### src/rtl/boron_round_ctrl.sv
// Iterative round sequencer for the Boron 64-bit block cipher: owns the cipher state,
// drives one external round datapath per clock and indexes the external key schedule.
module boron_round_ctrl #(
    parameter int unsigned ROUNDS = 25
) (
    input  logic        clk_i,
    input  logic        rst_i,
    input  logic        start_i,
    input  logic        dec_i,
    input  logic [63:0] data_i,
    input  logic [63:0] rk_i,
    input  logic [63:0] rnd_out_i,
    output logic [4:0]  rk_idx_o,
    output logic [63:0] rnd_in_o,
    output logic        dec_o,
    output logic        busy_o,
    output logic        done_o,
    output logic [63:0] data_o
);

    typedef enum logic [1:0] {
        S_IDLE,
        S_ROUND,
        S_FINAL,
        S_DONE
    } fsm_t;

    localparam logic [4:0] LAST_RND = 5'(ROUNDS - 1);
    localparam logic [4:0] LAST_KEY = 5'(ROUNDS);

    fsm_t        fsm_q, fsm_d;
    logic [63:0] state_q, state_d;
    logic [4:0]  cnt_q, cnt_d;
    logic        dec_q, dec_d;
    logic        busy_q, busy_d;
    logic        done_q, done_d;
    logic [63:0] data_q, data_d;

    // NOTE: every signal written here gets a hold/default value first, so no path
    // through the case statement can leave one unassigned and infer a latch.
    always_comb begin
        fsm_d   = fsm_q;
        state_d = state_q;
        cnt_d   = cnt_q;
        dec_d   = dec_q;
        busy_d  = busy_q;
        done_d  = 1'b0;
        data_d  = data_q;

        unique case (fsm_q)
            S_IDLE: begin
                if (start_i) begin
                    fsm_d   = S_ROUND;
                    state_d = data_i;
                    dec_d   = dec_i;
                    cnt_d   = 5'd0;
                    busy_d  = 1'b1;
                end
            end
            S_ROUND: begin
                state_d = rnd_out_i;
                cnt_d   = cnt_q + 5'd1;
                if (cnt_q == LAST_RND) begin
                    fsm_d = S_FINAL;
                end
            end
            S_FINAL: begin
                // Result is registered on the way into DONE so done_o and data_o
                // are both visible during the DONE cycle.
                state_d = state_q ^ rk_i;
                data_d  = state_q ^ rk_i;
                done_d  = 1'b1;
                busy_d  = 1'b0;
                fsm_d   = S_DONE;
            end
            S_DONE: begin
                cnt_d = 5'd0;
                fsm_d = S_IDLE;
            end
            default: begin
                fsm_d = S_IDLE;
            end
        endcase
    end

    // NOTE: sequential state uses non-blocking assignments so every register
    // samples the pre-edge values, independent of statement order.
    always_ff @(posedge clk_i or posedge rst_i) begin
        if (rst_i) begin
            fsm_q   <= S_IDLE;
            state_q <= '0;
            cnt_q   <= '0;
            dec_q   <= 1'b0;
            busy_q  <= 1'b0;
            done_q  <= 1'b0;
            data_q  <= '0;
        end else begin
            fsm_q   <= fsm_d;
            state_q <= state_d;
            cnt_q   <= cnt_d;
            dec_q   <= dec_d;
            busy_q  <= busy_d;
            done_q  <= done_d;
            data_q  <= data_d;
        end
    end

    // Encrypt walks keys 0..ROUNDS, decrypt walks ROUNDS..0.
    always_comb begin
        rk_idx_o = 5'd0;
        unique case (fsm_q)
            S_ROUND: rk_idx_o = dec_q ? (LAST_KEY - cnt_q) : cnt_q;
            S_FINAL: rk_idx_o = dec_q ? 5'd0 : LAST_KEY;
            default: rk_idx_o = 5'd0;
        endcase
    end

    assign rnd_in_o = state_q ^ rk_i;
    assign dec_o    = dec_q;
    assign busy_o   = busy_q;
    assign done_o   = done_q;
    assign data_o   = data_q;

endmodule
### config.mk
export PLATFORM = asap7
export DESIGN_NAME = boron_round_ctrl
export DESIGN_NICKNAME = d
export VERILOG_FILES = /design/src/rtl/boron_round_ctrl.sv
export SDC_FILE = /design/constraint.sdc
export NUM_CORES = 1
export LEC_CHECK = 0
export BUFFER_PORTS_ARGS = -buffer_cell BUFx4_ASAP7_75t_R
export CAP_MARGIN = 20
export CORE_MARGIN = 0.75
export CORE_UTILIZATION = 45
export CORNER = WC
export DETAILED_ROUTE_END_ITERATION = 8
export PLACE_DENSITY = 0.74
export SYNTH_ARGS = -nofsm -noshare
export SYNTH_HDL_FRONTEND = slang
export SYNTH_SLANG_ARGS = --single-unit
### constraint.sdc
# times in ps, capacitances in fF
create_clock -name clk_i -period 1190 [get_ports clk_i]
set_input_delay 59.5 -clock clk_i [delete_from_list [all_inputs] [get_ports clk_i]]
set_output_delay 59.5 -clock clk_i [all_outputs]
set_load 1 [all_outputs]
* Word-level counts from Yosys, hierarchy flattened
Cells that the tools add are included.
** Cells by class
- $add $sub $neg :: 2
- $mul :: 0
- Divide/modulo/power cells :: 0
- $lt $le $gt $ge :: 0
- Equal/unequal tests :: 6
- Shifts and indexed selects :: 0
- Multiplexer cells :: 13
- Bitwise logic cells :: 1
- Reductions and logical operators :: 9
** Operators by type and width (count)
- 64-bit one-hot mux with 3 select lines :: 1
- 64-bit two-way mux :: 1
- 64-bit bitwise XOR :: 1
- 5-bit two-way mux :: 3
- 5-bit one-hot mux with 3 select lines :: 1
- 5-bit one-hot mux with 2 select lines :: 1
- 2-bit AND reduction :: 5
- 2-bit one-hot mux with 4 select lines :: 1
- 3-bit nonzero test :: 2
- 5-bit by 1-bit adder with 5-bit output (second input constant) :: 1
- 5-bit equality test (second input constant) :: 1
- 5-bit subtractor (first input constant) :: 1
- 2-bit equality test (second input constant) :: 2
- 2-bit two-way mux :: 2
- 2-bit inequality test (second input constant) :: 2
- 2-bit by 1-bit equality test with 1-bit output (second input constant) :: 1
- 2-bit logical NOT :: 1
- 1-bit two-way mux :: 2
- 1-bit one-hot mux with 2 select lines :: 1
- 2-bit nonzero test :: 1
** Word-level totals
- Register bits after elaboration :: 138
- Bits in latches :: 0
- Memory bits (writable) :: 0
- Bits in read-only memories :: 0
- Input port bits :: 196
- Output and inout port bits :: 136
- Word-level logic and storage cells :: 38
- Memories :: 0

* Depth between registers and ports, before layout
Gate-level depths: netlist of the first run.
- Depth after elaboration :: 3
- Depth in mapped cells :: 7
- Mapped depth without buffers :: 5

* Worst setup path before layout of the first run
Ideal clock, no wire load.
- Path type :: register to output
- Start point :: register fsm_q[0]
- End point :: output rk_idx_o[3]
- Arrival time :: 320.8 ps
- Data required time :: 1130.5 ps
- Setup slack :: 809.7 ps
- Stages on the path, launching flop included :: 7
- Path buffers :: 2
- Cell sequence :: DFFASRHQNx1 > BUFx6f > INVx1 > AND2x2 > BUFx2 > AO21x1 > AO21x1
** Between the ends
- Longest elaborated chain between the ends :: 2
- Elaborated cells on any way between the ends :: 3
- Those cells by class :: eq/ne (2); mux (1)
** Ends and longest elaborated chain
- start: declaration :: RTL line 31 : fsm_t fsm_q, fsm_d;
- start signal: assignment :: RTL line 98 : fsm_q <= fsm_d;
- 2-bit equality test or 2-bit by 1-bit equality test with 1-bit output (tied branches) :: RTL line 111 : unique case (fsm_q)
- 5-bit one-hot mux with 2 select lines * :: RTL line 111
- end: declaration :: RTL line 13 : output logic [4:0] rk_idx_o,
Mark *: on every way between the ends. The rest lies on a longest branch, timed or not.

* Final worst setup path of the first run
- Start point :: register fsm_q[0]
- End point :: output rk_idx_o[0]
The elaborated chain is that of the path after synthesis.

==> out/qor.csv, run 1 <==
stage,metric,value,unit
run_status,status,completed,
synthesis,netlist_area,117,sq um
sta,setup_viol,0,
sta,hold_violations,0,
pwr,sw_frac_of_total,0.335,
worst_setup_path,crit_fanout,79,
pwr,power.internal,0.415,mW
clocking,clkSlewWorstSetupHoldPaths,27,ps
pwr,switching_power,0.210,mW
pwr,p_seq_frac,0.308,
clocking,cts_sinks,138,
route,wire_per_inst,2.15,um
die,die_w,17.7,um
grt,grt_max_degree,82,
place,dpl.cell_count,1355,
synthesis,synth_top_cell_by_area,DFFASRHQNx1,
route,drt-pass1-iter-count,4,
synthesis,synthCells,824,
synthesis,dominantRegCellSynth,DFFASRHQNx1,
worst_setup_path,worstPathRequired,1131,ps
grt,first_global_vias,9051,
hold_path,hold_class,in2reg,
clocking,cts_max_path_buffers,2,
sta,maxSlewViolCount,0,
pwr,power.total,0.627,mW
synthesis,netlist.area_leader.share,0.445,
place,gp_congestion,0.558,
worst_setup_path,worstSetupPathType,reg2out,
sta,skew,8.31,ps
synthesis,synthTopCellsByArea,"DFFASRHQNx1 (45%), AO21x1 (9.2%), XNOR2x2 (9.0%)",
route,vias,9777,
clocking,numCtsBuffers,17,
grt,grt.overflow.total,0,
die,io_pins,332,
layout,nets,1480,
layout,final_cells,1414,
synthesis,synthArstFlopShare,1.00,
die,fp.dieH,17.7,um
worst_setup_path,critPathLaunchType,flop,
sta,rsz0062_at_grt,no,
route,postRouteAntennaNets,0,
die,start_util,0.457,
layout,diodes,0,
clocking,cts_tree,built,
die,fp.coreArea,257,sq um
grt,grt_use_total,0.116,
synthesis,yosysMostFrequentCell,DFFASRHQNx1,
clocking,postCtsSetupRepairBufs,0,
worst_setup_path,cp-end-kind,primary output,
clocking,cts_max_level,4,
layout,drive_above_1_share,0.440,
synthesis,yosysUniqueCellTypes,30,
sta,setup_tns,0,ps
synthesis,yosysWarnings,1,
sta,layout_min_cycle_time,880,ps
sta,fmax,1.14,GHz
sta,max_slew_margin,0.109,
die,dieArea,312,sq um
pwr,power_frac_clock,0.160,
job,cap_violations,0,
route,wl_m4,446,um
pwr,power-per-cell-area,3850,nW/um^2
pwr,p_leak,1760,nW
route,drc,0,
route,wl_m2,1130,um
layout,post-route-util,0.633,
layout,area_growth,38.7,%
sta,post-route-period-util,0.739,
route,via_per_inst,6.91,
sta,worst_slew_pin_slew,285,ps
synthesis,synth-seq-cells,138,
clocking,clk_latency,124,ps
route,drt_iter0_drc,249,
clocking,cts_root_buf,BUFx4,
route,wl_m3,1350,um
die,num_rows,59,
place,portBuffers,331,
synthesis,synth_area_per_cell,0.143,sq um
pwr,ir_drop,1790,uV
synthesis,ys_top_cells_by_count,"DFFASRHQNx1 (138), AO21x1 (124), INVx1 (102)",
worst_setup_path,worstPathArrival,820,ps
pwr,comb_power_share,0.531,
grt,grt_pass1_wl,4590,um
synthesis,ys_seq_area_frac,0.445,
route,totalWireLength,3040,um
place,hpwl,2170,um
[cells by family (layout without fill, tap and decap cells)]
family | Yosys count | in the layout | synth area share
other cells | 1 | 138 | 0.000372
simple gates | 173 | 173 | 0.130
compound gates | 280 | 280 | 0.249
xor+xnor | 67 | 67 | 0.0915
flops | 138 | 138 | 0.445
buf+inv | 165 | 500 | 0.0840
[power groups by stage]
stage	combinational, mW	sequential [mW]	clock [mW]
detailed placement	0.333	0.194	0
floorplan	0.231	0.190	0
CTS	0.335	0.193	0.101
global route	0.349	0.196	0.105
finish	0.333	0.193	0.100
global placement	0.330	0.195	0
[through the flow]
| step | hold WS (ps) | worst slack (ps) | area [sq um] |
|---|---|---|---|
| final | 4.82 | 310 | 163 |
| after global routing | 0.770 | 259 | 163 |
| after CTS | 2.89 | 300 | 163 |
| after detailed placement | 86.6 | 417 | 156 |
| after global placement | 85.7 | 431 | 156 |
| after floorplan | 71.4 | 473 | 123 |
[critical path, cell delays in order, from the launching register on]
cell and delay (ps):
DFFASRHQNx1 180, BUFx6f 99, NAND2x2 133, INVx2 127, OA21x2 61, AO21x1 33
BUFx4 40
[per-layer routing]
metal  up-vias  part of all wire  GRT usage
M4         167              0.15     0.0511
M3         759              0.44      0.214
M5           0             0.039     0.0290
M1        3570                 -          -
M2        5281              0.37      0.280
M7           -                 0          0
M6           0                 0          0
[final timing paths]
path | from | end | slack (ps) | cells after the start
min in group asynchronous | rst_i | state_q[45]$_DFFE_PP0P_ | 12 | 3
min | rk_i[12] | state_q[12]$_DFFE_PP0P_ | 5 | 4
max reg2reg | fsm_q[0]$_DFFE_PP0P_ | state_q[38]$_DFFE_PP0P_ | 412 | 6
min reg2reg | busy_o$_DFFE_PP0P_ | busy_o$_DFFE_PP0P_ | 86 | 1
max in group asynchronous | rst_i | state_q[51]$_DFFE_PP0P_ | 910 | 4
max | fsm_q[0]$_DFFE_PP0P_ | rk_idx_o[0] | 310 | 6
[cell type report]
class,instances,area (sq um)
well taps,118,3.44
fillers,1451,94.3
clock buffers,19,3.62
clock inverters,12,1.15
multi-input cells,520,55.2
tie cells,138,6.04
repair buffers,366,36.5
flip-flops and latches,138,52.3
inverters,103,4.61
[what timing repair did]
action / 4_1_cts / 5_1_grt
setup endpoints to repair: 0 / 0
hold buffers: 28 / 0
endpoints found under the hold margin: 51 / 0
resized for setup: 0 / 0
[sequential cells by signal, summed over array words and instances (netlist names)]
register  count
done_o        1
busy_o        1
fsm_q         2
cnt_q         5
state_q      64
data_o       64
dec_o         1
[layout by cell type (no fill, tap or decap), drive strengths merged]
cell	netlist	routed
AND2	28	28
AND3	70	70
AND4	1	1
AND5	1	1
AO21	124	124
AO22	51	51
AO221	1	1
AO32	30	30
AOI21	3	3
BUF	62	385
DFFASRHQN	138	138
INV	103	115
NAND2	42	42
NOR2	2	2
OA21	44	44
OA211	1	1
OAI21	26	26
OR2	26	26
OR3	3	3
TIEHI	1	138
XNOR2	66	66
XOR2	1	1
No activity file was read; power rests on OpenSTA's default activity.
==> run 2, diff against run 1 <==
- PLACE_DENSITY: 0.74 -> 0.77
- clock period: 1190 -> 790 ps (I/O delays scaled with it)
==> run 2 against run 1 <==
Compared with the run above: first-iteration DRC count down 27%; flip-flop and latch count unchanged; setup slack got worse by 190 ps; hold slack improved by 2.5 ps; combinational power is 60% higher; clock skew increased by 0.34 ps; clock-buffer cell count up 1; largest cell class unchanged; highest routed layer is now M6.
==> out/qor.csv, run 2 (synthesized netlist as in run 1, its figures left out) <==
stage,metric,value,unit,change
pwr,ir_drop,2880,uV,+61%
clocking,cts_sinks,138,,unchanged
die,io_pins,332,,unchanged
pwr,power_frac_clock,0.155,,-0.005
layout,diodes,0,,unchanged
layout,final_common_cell,BUFx4,,
place,dp_slack,236,ps,-180 ps
die,num_rows,59,,unchanged
pwr,comb_power_share,0.548,,+0.017
sta,worst_slew_pin_slew,255,ps,-30.1 ps
place,hpwl,2170,um,+0.25%
sta,setup_tns,0,ps,unchanged
clocking,cts_resized,0,,unchanged
worst_setup_path,worstPathArrival,630,ps,-190 ps
sta,fmax,1.49,GHz,
layout,nets,1589,,+7.4%
pwr,power.internal,0.649,mW,+56%
layout,area_growth,45.6,%,
worst_setup_path,cp-end-kind,primary output,,
sta,post-route-period-util,0.848,,
route,via_per_inst,6.78,,-1.9%
route,vias,10300,,+5.8%
sta,skew,8.65,ps,+0.338 ps
run_status,status,completed,,
worst_setup_path,crit_fanout,27,,-66%
pwr,switching_power,0.323,mW,+54%
die,start_util,0.457,,unchanged
worst_setup_path,cp_cell_sequence,BUFx2 > AND2x2 > OA211x2 > AO221x1 > BUFx4,,
worst_setup_path,critPathTopFamily,flip-flops,,
sta,final.setup.worst_slack,120,ps,-190 ps
die,fp.dieH,17.7,um,unchanged
grt,grt_use_total,0.120,,+0.00440
layout,drive_above_1_share,0.484,,+0.0438
clocking,numCtsBuffers,17,,unchanged
worst_setup_path,reg2reg_slack,198,ps,-215 ps
worst_setup_path,critPathBufInv,2,,-1
die,dieArea,312,sq um,unchanged
route,drt_iter0_drc,182,,-27%
clocking,clk_latency,123,ps,about the same
grt,grt_pass1_wl,4800,um,+4.6%
clocking,cts_max_path_buffers,2,,unchanged
route,drc,0,,unchanged
pwr,sw_frac_of_total,0.331,,-0.00341
route,drt-pass1-iter-count,4,,unchanged
route,totalWireLength,3140,um,+3.4%
pwr,p_leak,1870,nW,+6.4%
layout,layout_common_cells,"BUFx4 (332), BUFx2 (139), DFFASRHQNx1 (138), TIEHIx1 (138), AO21x1 (123)",,
clocking,cts_tree,built,,
clocking,clkSlewWorstSetupHoldPaths,25,ps,-2 ps
worst_setup_path,cp_slowest_cell,DFFASRHQNx1,,
grt,grt_max_degree,91,,+11%
pwr,power-per-cell-area,5690,nW/um^2,+48%
route,postRouteAntennaNets,0,,unchanged
worst_setup_path,worstPathRequired,751,ps,-380 ps
worst_setup_path,slowest_delay,156,ps,-24 ps
sta,layout_min_cycle_time,670,ps,
clocking,cts_root_buf,BUFx4,,
die,fp.coreArea,257,sq um,unchanged
worst_setup_path,worstSetupPathType,reg2out,,
pwr,power.total,0.973,mW,+55%
die,die_w,17.7,um,unchanged
grt,first_global_vias,9748,,+7.7%
job,cap_violations,0,,unchanged
sta,setup_viol,0,,unchanged
clocking,cts_max_level,4,,unchanged
hold_path,hold_class,in2async,,
pwr,p_seq_frac,0.297,,-0.011
sta,hold_violations,0,,unchanged
place,portBuffers,331,,unchanged
clocking,postCtsSetupRepairBufs,0,,unchanged
sta,max_slew_margin,0.203,,+0.0941
worst_setup_path,critPathLaunchType,flop,,
place,gp_congestion,0.554,,-0.81%
route,wire_per_inst,2.06,um,-4.1%
grt,grt.overflow.total,0,,unchanged
sta,maxSlewViolCount,0,,unchanged
sta,rsz0062_at_grt,no,,
## run 2: cell count changes in the layout (fill, tap and decap cells not counted), sizes merged
cell,before,now
BUF,385,495
## run 2: routing by layer
| metal | track usage | vias up | wire length (um) |
|---|---|---|---|
| M7 | 0 | - | 0 |
| M6 | 0 | 0 | 1 |
| M5 | 0.0308 | 2 | 129 |
| M4 | 0.0498 | 149 | 527 |
| M3 | 0.231 | 917 | 1420 |
| M2 | 0.283 | 5483 | 1060 |
| M1 | - | 3789 | - |
## run 2: final cells by class
| type | instances | area (sq um) |
|---|---|---|
| Fill cell | 1323 | 86.2 |
| Clock buffer | 20 | 3.69 |
| Inverter | 103 | 4.61 |
| Tie cell | 138 | 6.04 |
| Timing Repair Buffer | 475 | 44.5 |
| Tap cell | 118 | 3.44 |
| Multi-Input combinational cell | 520 | 55.2 |
| Clock inverter | 12 | 1.14 |
| Sequential cell | 138 | 52.3 |
## run 2: power by group through the flow
stage               logic [mW]  clock network, mW  registers, mW
floorplan                0.348                  0          0.285
global placement         0.498                  0          0.290
detailed placement       0.502                  0          0.291
CTS                      0.534              0.153          0.289
global route             0.558              0.158          0.293
finish                   0.533              0.151          0.289
## run 2: path summary, 6_finish.rpt
| path | startpoint | cells past startpoint | end |
|---|---|---|---|
| max in group asynchronous | rst_i | 4 | busy_o$_DFFE_PP0P_ |
| worst min-delay path | rst_i | 3 | state_q[30]$_DFFE_PP0P_ |
| worst max register to register | fsm_q[1]$_DFFE_PP0P_ | 6 | state_q[46]$_DFFE_PP0P_ |
| worst max-delay path | fsm_q[1]$_DFFE_PP0P_ | 5 | rk_idx_o[4] |
| worst min register to register | busy_o$_DFFE_PP0P_ | 1 | busy_o$_DFFE_PP0P_ |
| min in group clk_i | rk_i[14] | 5 | state_q[14]$_DFFE_PP0P_ |
## run 2: what timing repair did
item / 4_1_cts / 5_1_grt
hold buffers: 132 / 0
hold endpoints to repair: 133 / 0
endpoints found under the setup margin: 0 / 0
## run 2: metrics by stage
| step | instance area [sq um] | util | std cells | hold WS [ps] |
|---|---|---|---|---|
| 4_1_cts | 171 | 0.665 | 1524 | 7.35 |
| 6_report | 171 | 0.665 | 1524 | 7.35 |
| 2_1_floorplan | 123 | - | 961 | 51.4 |
| 3_3_place_gp | 157 | 0.609 | 1360 | 85.5 |
| 3_5_place_dp | 157 | 0.609 | 1360 | 86.0 |
| 5_1_grt | 171 | 0.665 | 1524 | 5.95 |
## run 2: worst register-to-register path, stage by stage, from the launching register on
cell	delay (ps)
DFFASRHQNx1	156
BUFx2	88
AND2x2	99
BUFx2	94
AO22x1	63
BUFx2	29
OA21x2	29
